[config.mk]
export PLATFORM = ihp-sg13g2
export DESIGN_NAME = sine_period_meter
export DESIGN_NICKNAME = d
export VERILOG_FILES = /design/src/rtl/sine_period_meter.sv
export SDC_FILE = /design/constraint.sdc
export NUM_CORES = 1
export LEC_CHECK = 0
export ABC_CLOCK_PERIOD_IN_PS = 1200
export BUFFER_PORTS_ARGS = -buffer_cell sg13g2_buf_2
export CAP_MARGIN = 5
export CORE_MARGIN = 20
export CORE_UTILIZATION = 50
export DETAILED_ROUTE_END_ITERATION = 8
export HOLD_SLACK_MARGIN = 0.05
export PLACE_DENSITY_LB_ADDON = 0.05
export SLEW_MARGIN = 5
export SYNTH_ARGS = -nofsm -noshare
export SYNTH_HDL_FRONTEND = slang
export SYNTH_SLANG_ARGS = --single-unit
export TNS_END_PERCENT = 1
[constraint.sdc]
create_clock -name clk -period 1.2 [get_ports clk]
set_input_delay 0.24 -clock clk [delete_from_list [all_inputs] [get_ports clk]]
set_output_delay 0.24 -clock clk [all_outputs]
set_load 0.05 [all_outputs]
[src/rtl/sine_period_meter.sv]
// Rising mid-scale crossing period meter with hysteresis; `SINE_METER_AMPLITUDE_EN builds the min/max trackers.
// Outputs are registered one cycle after the accepting edge; there is no backpressure, and a sample is accepted every cycle.
module sine_period_meter #(
  parameter int DATA_W = 8,
  parameter int CNT_W  = 16,
  parameter int HYST   = 8
) (
  input  logic              clk,
  input  logic              rst,
  input  logic              sample_valid,
  input  logic [DATA_W-1:0] sample_data,
  output logic              meas_valid,
  output logic [CNT_W-1:0]  period,
  output logic [DATA_W-1:0] peak_max,
  output logic [DATA_W-1:0] peak_min,
  output logic              locked,
  output logic              timeout
);

  localparam int MID = 1 << (DATA_W - 1);
  localparam logic [DATA_W-1:0] HI_TH = DATA_W'(MID + HYST);
  localparam logic [DATA_W-1:0] LO_TH = DATA_W'(MID - HYST);
  // Last count value that still leaves room for period = cnt + 1 to fit in CNT_W bits.
  localparam logic [CNT_W-1:0] CNT_LAST = {{(CNT_W-1){1'b1}}, 1'b0};

  typedef enum logic [1:0] {S_SYNC, S_ARM, S_HI, S_LO} state_t;

  state_t           state;
  logic [CNT_W-1:0] cnt;

  logic is_hi;
  logic is_lo;
  logic in_period;
  logic take_cross;
  logic take_start;
  logic take_timeout;
  logic take_count;

  assign is_hi     = sample_data > HI_TH;
  assign is_lo     = sample_data < LO_TH;
  assign in_period = (state == S_HI) || (state == S_LO);

  // Exactly one of these fires per accepted sample while a period is being measured.
  assign take_cross   = sample_valid && (state == S_LO) && is_hi;
  assign take_start   = sample_valid && (state == S_ARM) && is_hi;
  assign take_timeout = sample_valid && in_period && !take_cross && (cnt == CNT_LAST);
  assign take_count   = sample_valid && in_period && !take_cross && (cnt != CNT_LAST);

  always_ff @(posedge clk or posedge rst) begin
    if (rst) begin
      state      <= S_SYNC;
      cnt        <= '0;
      period     <= '0;
      meas_valid <= 1'b0;
      timeout    <= 1'b0;
      locked     <= 1'b0;
    end else begin
      meas_valid <= take_cross;
      timeout    <= take_timeout;
      if (take_cross) begin
        period <= cnt + 1'b1;
        locked <= 1'b1;
        cnt    <= '0;
        state  <= S_HI;
      end else if (take_timeout) begin
        locked <= 1'b0;
        cnt    <= '0;
        state  <= S_SYNC;
      end else if (take_start) begin
        cnt   <= '0;
        state <= S_HI;
      end else if (take_count) begin
        cnt <= cnt + 1'b1;
        if (state == S_HI && is_lo) state <= S_LO;
      end else if (sample_valid && state == S_SYNC && is_lo) begin
        state <= S_ARM;
      end
    end
  end

`ifdef SINE_METER_AMPLITUDE_EN
  logic [DATA_W-1:0] trk_max;
  logic [DATA_W-1:0] trk_min;

  // Trackers include the opening crossing sample but not the closing one.
  always_ff @(posedge clk or posedge rst) begin
    if (rst) begin
      trk_max  <= '0;
      trk_min  <= '0;
      peak_max <= '0;
      peak_min <= '0;
    end else if (take_start || take_cross) begin
      trk_max <= sample_data;
      trk_min <= sample_data;
      if (take_cross) begin
        peak_max <= trk_max;
        peak_min <= trk_min;
      end
    end else if (take_timeout) begin
      trk_max <= '0;
      trk_min <= '0;
    end else if (take_count) begin
      if (sample_data > trk_max) trk_max <= sample_data;
      if (sample_data < trk_min) trk_min <= sample_data;
    end
  end
`else
  assign peak_max = '0;
  assign peak_min = '0;
`endif

endmodule

==> run metrics, run 1 <==
I/O Buffers=29; dpl ws=-0.104 ns; root buf cell=buf_4; routability congestion estimate=0.537; DIE HEIGHT=125 um; Post-Route WL=6.89 mm; skew final=0.00604 ns; Setup WS post-layout=-0.0166 ns; cell count of the worst reg-to-reg path=7; failing checks=negative setup slack; CP max FO=5; CTS tree=built; Core ar.=6710 um2; Total GRT Usage=6.31%; Slew Viols, Final=0; DPL Wire Length=5.57 mm; layout cell share with drive strength beyond 1=21.4%; Netlist Area Pre-Place=3610 um2; multi-input logic area=1510 um2; Register Area=1820 um2; Yosys reg bits=37; diodes inserted=0; clk slew on worst S/H paths=0.04 ns; tap cells=0; Clock Latency Late Sink=0.22 ns; placed cell area=4170 um2; DR vias/cell=5.64; top-area cell type share of the netlist area=50.2%; Power Density=811 nW/um2; Hold Path Sink=timeout$_DFF_PP0_; Routed Metal3 length=2.96 mm; RSZ-0062 raised after global routing=yes; PnR Total Power=3.59 mW; area grow syn2layout=22.5%; worst r2r src=cnt[8]$_DFFE_PP0P_; H-tree levels=3; antenna viol nets, final=0; post-route cell area=4430 um2; DRC=0; Max Cap Viol=0; fin nets=314; worst setup path class=flip-flop to flip-flop; WHS=0.237 ns; WL Metal2=3.61 mm; Yosys warnings=1; total negative slack=-0.0177 ns; status=finished, violations left; initial antenna violation count=0; Crit path required time=1.31 ns; # rows=21; Synth area leaders=dfrbpq_1 (50%), a21oi_1 (5.3%), nor2_1 (4.6%); mean routed wirelength per cell=22.4 um; largest net degree at the start of global routing=9; post-synthesis sequential area ratio=50.2%; reg2reg end=cnt[9]$_DFFE_PP0P_; Hold Path Origin=sample_valid; fin crit share=101%; # clock sinks=37; reg-to-reg slack, setup=-0.02 ns; Tmin final=1.22 ns; Hold Path Depth=3; worst vdd ir=8.70 mV; count of cell types in the netlist=32; worst slew pin tran=0.218 ns; initial core utilization=53.9%; Cells after Synth=218; leak pwr=166 nW; relative slew slack=91.3%; Final Hold Fails=0; Clock Tree Buf Depth=2; DRC violation total after the first TritonRoute iteration=84; GRT overflow=0; top cell type by total area after synthesis=dfrbpq_1; Metal4 wire length=319 um; arrival time worst endpoint=1.32 ns; vias in the first global route=1839; Horiz. Die Dim=125 um; Crit. End Element=flip-flop; IO Pins=46; f_max=822 MHz; Num CTS Buffers=9; filler cell count in the final layout=335; DR pass1 iterations=4; vias=1738; die area=15600 um2; max-fanout violation count=0; global-route wire length before repair=11.0 mm; Avg Inst Size Synth=16.6 um2; Worst setup SP type=flip-flop; Hold WC Path Type=input pin to flip-flop; # setup viols final=2
[what timing repair did]
action / in CTS / in global routing
hold buffers: 0 / 0
setup endpoints to repair: 11 / 21
setup buffers: 5 / 0
pin swaps: 1 / 6
resized for setup: 5 / 6
[cell families (layout without fill, tap and decap cells)]
group                     count (synthesis)  after routing  synth area share (%)
AOI/OAI and AO/OA                        50             50                  14.0
xor gates and xnor gates                 11             11                  4.42
buffers and inverters                    32            107                  8.19
DFF                                      37             37                  50.2
muxes                                     5              5                  2.56
other                                     1             16                 0.201
and+or+nand+nor                          82             82                  20.5
[routing by layer]
metal	GRT usage [%]	vias up	part of all wire, %
Metal1	-	918	-
Metal2	15.8	784	52
Metal3	9.84	36	43
Metal4	0.420	0	4.6
Metal5	0	-	0
[per-stage QoR]
step,util [%],instances
final,66.0,308
after global routing,66.0,308
after floorplan,-,233
after CTS,65.8,308
after global placement,62.2,287
after detailed placement,62.2,287
[Yosys cell counts]
cell type  instances
a21o_1            12
a21oi_1           21
a221oi_1           1
a22oi_1            1
and2_1             9
and3_1             3
and4_1             1
buf_1             20
buf_16             1
buf_4              1
buf_8              2
dfrbpq_1          37
inv_1              8
mux2_1             4
mux2_2             1
nand2_1           11
nand2b_1           1
nand3_1            5
nand4_1            5
nor2_1            23
nor2b_1            5
nor3_1             8
nor3_2             1
nor4_1             1
o21ai_1           15
or2_1              4
or3_1              2
or3_2              1
or4_1              2
tielo              1
xnor2_1           10
xor2_1             1
[worst max-delay path, stage by stage, from the launching register on]
cell and delay [ns]:
dfrbpq_2 0.19, nand4_1 0.15, or4_1 0.21, o21ai_1 0.13
buf_2 0.12, buf_2 0.10, o21ai_1 0.09, a21o_1 0.13
[power by group]
part | internal, mW | switching (mW)
clock | 0.320 | 0.290
sequential | 1.97 | 0.0754
combinational | 0.288 | 0.643
[sequential cells by signal, summed over array words and instances, names as in the netlist]
| signal | cells |
|---|---|
| cnt | 16 |
| locked | 1 |
| meas_valid | 1 |
| period | 16 |
| state | 2 |
| timeout | 1 |
[placed cells by master, fill, tap and decap left out, types with 5 or more instances in the layout]
| cell type | Yosys | final |
|---|---|---|
| buf_2 | 0 | 42 |
| buf_1 | 20 | 37 |
| dfrbpq_1 | 37 | 34 |
| nor2_1 | 23 | 23 |
| a21oi_1 | 21 | 21 |
| tielo | 1 | 16 |
| o21ai_1 | 15 | 15 |
| buf_4 | 1 | 14 |
| a21o_1 | 12 | 12 |
| inv_1 | 8 | 11 |
| nand2_1 | 11 | 11 |
| xnor2_1 | 10 | 10 |
| and2_1 | 9 | 9 |
| nor3_1 | 8 | 8 |
| nand4_1 | 5 | 5 |
| nand3_1 | 5 | 5 |
| nor2b_1 | 5 | 5 |
[cell type report]
type | instances | area share [%]
Clock buffer | 13 | 3.61
Clock inverter | 3 | 0.369
Inverter | 8 | 0.984
Multi-Input combinational cell | 148 | 34.1
Sequential cell | 37 | 41.1
Tie cell | 16 | 2.62
Timing Repair Buffer | 83 | 17.3
[worst max-delay path by stage]
stage | startpoint | to | slack [ns] | cells after the start
finish | cnt[8]$_DFFE_PP0P_ | cnt[9]$_DFFE_PP0P_ | -0.02 | 7
global route | cnt[8]$_DFFE_PP0P_ | cnt[9]$_DFFE_PP0P_ | -0.09 | 7
CTS | cnt[7]$_DFFE_PP0P_ | cnt[9]$_DFFE_PP0P_ | -0.02 | 7
detailed placement | sample_data[2] | cnt[9]$_DFFE_PP0P_ | -0.10 | 8
global placement | sample_data[2] | cnt[9]$_DFFE_PP0P_ | -0.03 | 8
floorplan | cnt[1]$_DFFE_PP0P_ | cnt[13]$_DFFE_PP0P_ | -0.02 | 6
Power figures use the tool's default switching activity.
==> inputs of run 2 (changes only) <==
Settings changed: CORE_ASPECT_RATIO set to 1.4.
==> run metrics, run 2 (synthesized netlist as in run 1, its figures left out) <==
status=finished, violations left; failing checks=negative setup slack; Register Area=1820 um2 (unchanged); WHS=0.251 ns (+0.0143 ns); fin crit share=103% (+1.8 points); GRT overflow=0 (unchanged); DIE HEIGHT=141 um (+12%); Crit path required time=1.31 ns (about the same); skew final=0.00543 ns (-0.000611 ns); vias=1737 (-0.058%); sequential power share=57.1% (about the same); Slew Viols, Final=0 (unchanged); DRC=0 (unchanged); arrival time worst endpoint=1.35 ns (+0.03 ns); DR vias/cell=5.64 (about the same); NetSw=1.01 mW (-0.30%); initial core utilization=53.4% (-0.42 points); diodes inserted=0 (unchanged); placed cell area=4220 um2 (+1.1%); Tmin final=1.24 ns (+0.0218 ns); layout cell share with drive strength beyond 1=21.1% (-0.32 points); # setup viols final=12 (+10); die area=15700 um2 (+0.61%); filler cell count in the final layout=341 (+1.8%); routability congestion estimate=0.526 (-2.1%); DR pass1 iterations=4 (unchanged); hold buffer count at CTS=0 (unchanged); Clock Tree Buf Depth=2 (unchanged); dpl ws=-0.0692 ns (+0.0345 ns); Total GRT Usage=6.61% (+0.30 points); Crit. End Element=flip-flop; clock network fraction of design power=16.9% (about the same); multi-input logic area=1520 um2 (+0.72%); PnR Total Power=3.59 mW (about the same); most common cell after layout, fill and taps aside=buf_1; max-fanout violation count=0 (unchanged); Core ar.=6760 um2 (+0.78%); Gate power share=26.0% (about the same); Post-Route WL=7.14 mm (+3.7%); Largest regs=cnt (16), period (16), state (2); worst slew pin tran=0.220 ns (+0.00182 ns); area grow syn2layout=23.3%; tap cells=0 (unchanged); fin cells=308 (unchanged); antenna viol nets, final=0 (unchanged); worst vdd ir=6.92 mV (-20%); clk slew on worst S/H paths=0.04 ns (about the same); placed insts=288 (+0.35%); Clock Latency Late Sink=0.22 ns (about the same); Num CTS Buffers=9 (unchanged); mean routed wirelength per cell=23.2 um (+3.7%); worst setup path class=flip-flop to flip-flop; internal power=2.58 mW (about the same); leak pwr=169 nW (+1.9%); Sw Ratio=28.0% (-0.080 points); # rows=25 (+19%); f_max=807 MHz (-1.8%); # clock sinks=37 (unchanged); Worst setup SP type=flip-flop; DPL Wire Length=5.72 mm (+2.8%); CTS tree=built; H-tree levels=3 (unchanged); vias in the first global route=1728 (-6.0%); Horiz. Die Dim=112 um (-11%); RSZ-0062 raised after global routing=yes; DRC violation total after the first TritonRoute iteration=87 (+3.6%); I/O Buffers=29 (unchanged); relative slew slack=91.2% (about the same); post-route cell area=4450 um2 (+0.66%); fin nets=314 (unchanged); Final Hold Fails=0 (unchanged); Hold WC Path Type=input pin to flip-flop; global-route wire length before repair=11.1 mm (+1.4%); Setup WS post-layout=-0.0384 ns (-0.0218 ns); CP max FO=7 (+2); IO Pins=46 (unchanged); initial antenna violation count=0 (unchanged); largest net degree at the start of global routing=9 (unchanged); Max Cap Viol=0 (unchanged); most frequent cells in the layout=buf_1 (42), buf_2 (37), dfrbpq_1 (34); Power Density=805 nW/um2 (-0.66%); root buf cell=buf_4
==> run 2: changes by cell type in the layout (fill, tap and decap cells not counted) <==
cell	previous run	this run
nor2b_2	0	1
nor2_1	23	21
and3_1	3	2
nor2b_1	5	4
buf_4	14	11
buf_2	42	37
nor2_2	0	2
and3_2	0	1
buf_8	3	6
buf_1	37	42
==> run 2: power by group through the flow <==
stage                     Combinational (mW)  Sequential (mW)  Clock (mW)
final                                  0.933             2.05       0.605
after global routing                    1.00             2.07       0.671
after CTS                              0.938             2.05       0.625
after detailed placement               0.932             2.07           0
after global placement                 0.917             2.06           0
after floorplan                        0.301             2.41           0
==> run 2: timing repair <==
item                       4_1_cts  5_1_grt
resized for setup                6        4
setup endpoints to repair       14       29
setup buffers                    4        0
pin swaps                       10        9
==> run 2: final cells by class <==
class / count / area share, %
clock buffer: 13 / 3.58
clock inverter: 3 / 0.367
inverter: 8 / 0.978
multi-input combinational: 148 / 34.1
sequential: 37 / 40.8
tie: 16 / 2.61
timing repair buffer: 83 / 17.6
==> run 2: final timing paths <==
| kind | from | end | slack [ns] | depth (start not counted) |
|---|---|---|---|---|
| min in group asynchronous | rst | period[13]$_DFFE_PP0P_ | 0.27 | 2 |
| min reg2reg | period[10]$_DFFE_PP0P_ | period[10]$_DFFE_PP0P_ | 0.30 | 2 |
| min | sample_valid | timeout$_DFF_PP0_ | 0.25 | 3 |
| max reg2reg | cnt[2]$_DFFE_PP0P_ | cnt[8]$_DFFE_PP0P_ | -0.04 | 7 |
| max | cnt[2]$_DFFE_PP0P_ | cnt[8]$_DFFE_PP0P_ | -0.04 | 7 |
| max in group asynchronous | rst | period[2]$_DFFE_PP0P_ | 0.55 | 4 |
==> run 2: metrics by stage <==
| step | setup TNS (ns) | utilization [%] |
|---|---|---|
| 5_1_grt | -1.81 | 65.9 |
| 3_3_place_gp | -0.502 | 62.4 |
| 4_1_cts | -0.488 | 65.8 |
| 2_1_floorplan | -0.0594 | - |
| 3_5_place_dp | -0.944 | 62.4 |
| 6_report | -0.316 | 65.9 |
==> run 2: worst max-delay path, cell delays in order (launching register included) <==
cell      delay (ns)
dfrbpq_1        0.22
and2_1          0.11
nand4_1         0.18
o21ai_1         0.21
buf_8           0.13
buf_1           0.07
o21ai_1         0.06
mux2_2          0.13
==> run 2: per-layer routing <==
layer   up-vias  wire, um  global-route usage [%]
Metal5        -         0                       0
Metal1      916         -                       -
Metal4        0       370                       0
Metal3       54      2570                    8.47
Metal2      767      4210                    19.4
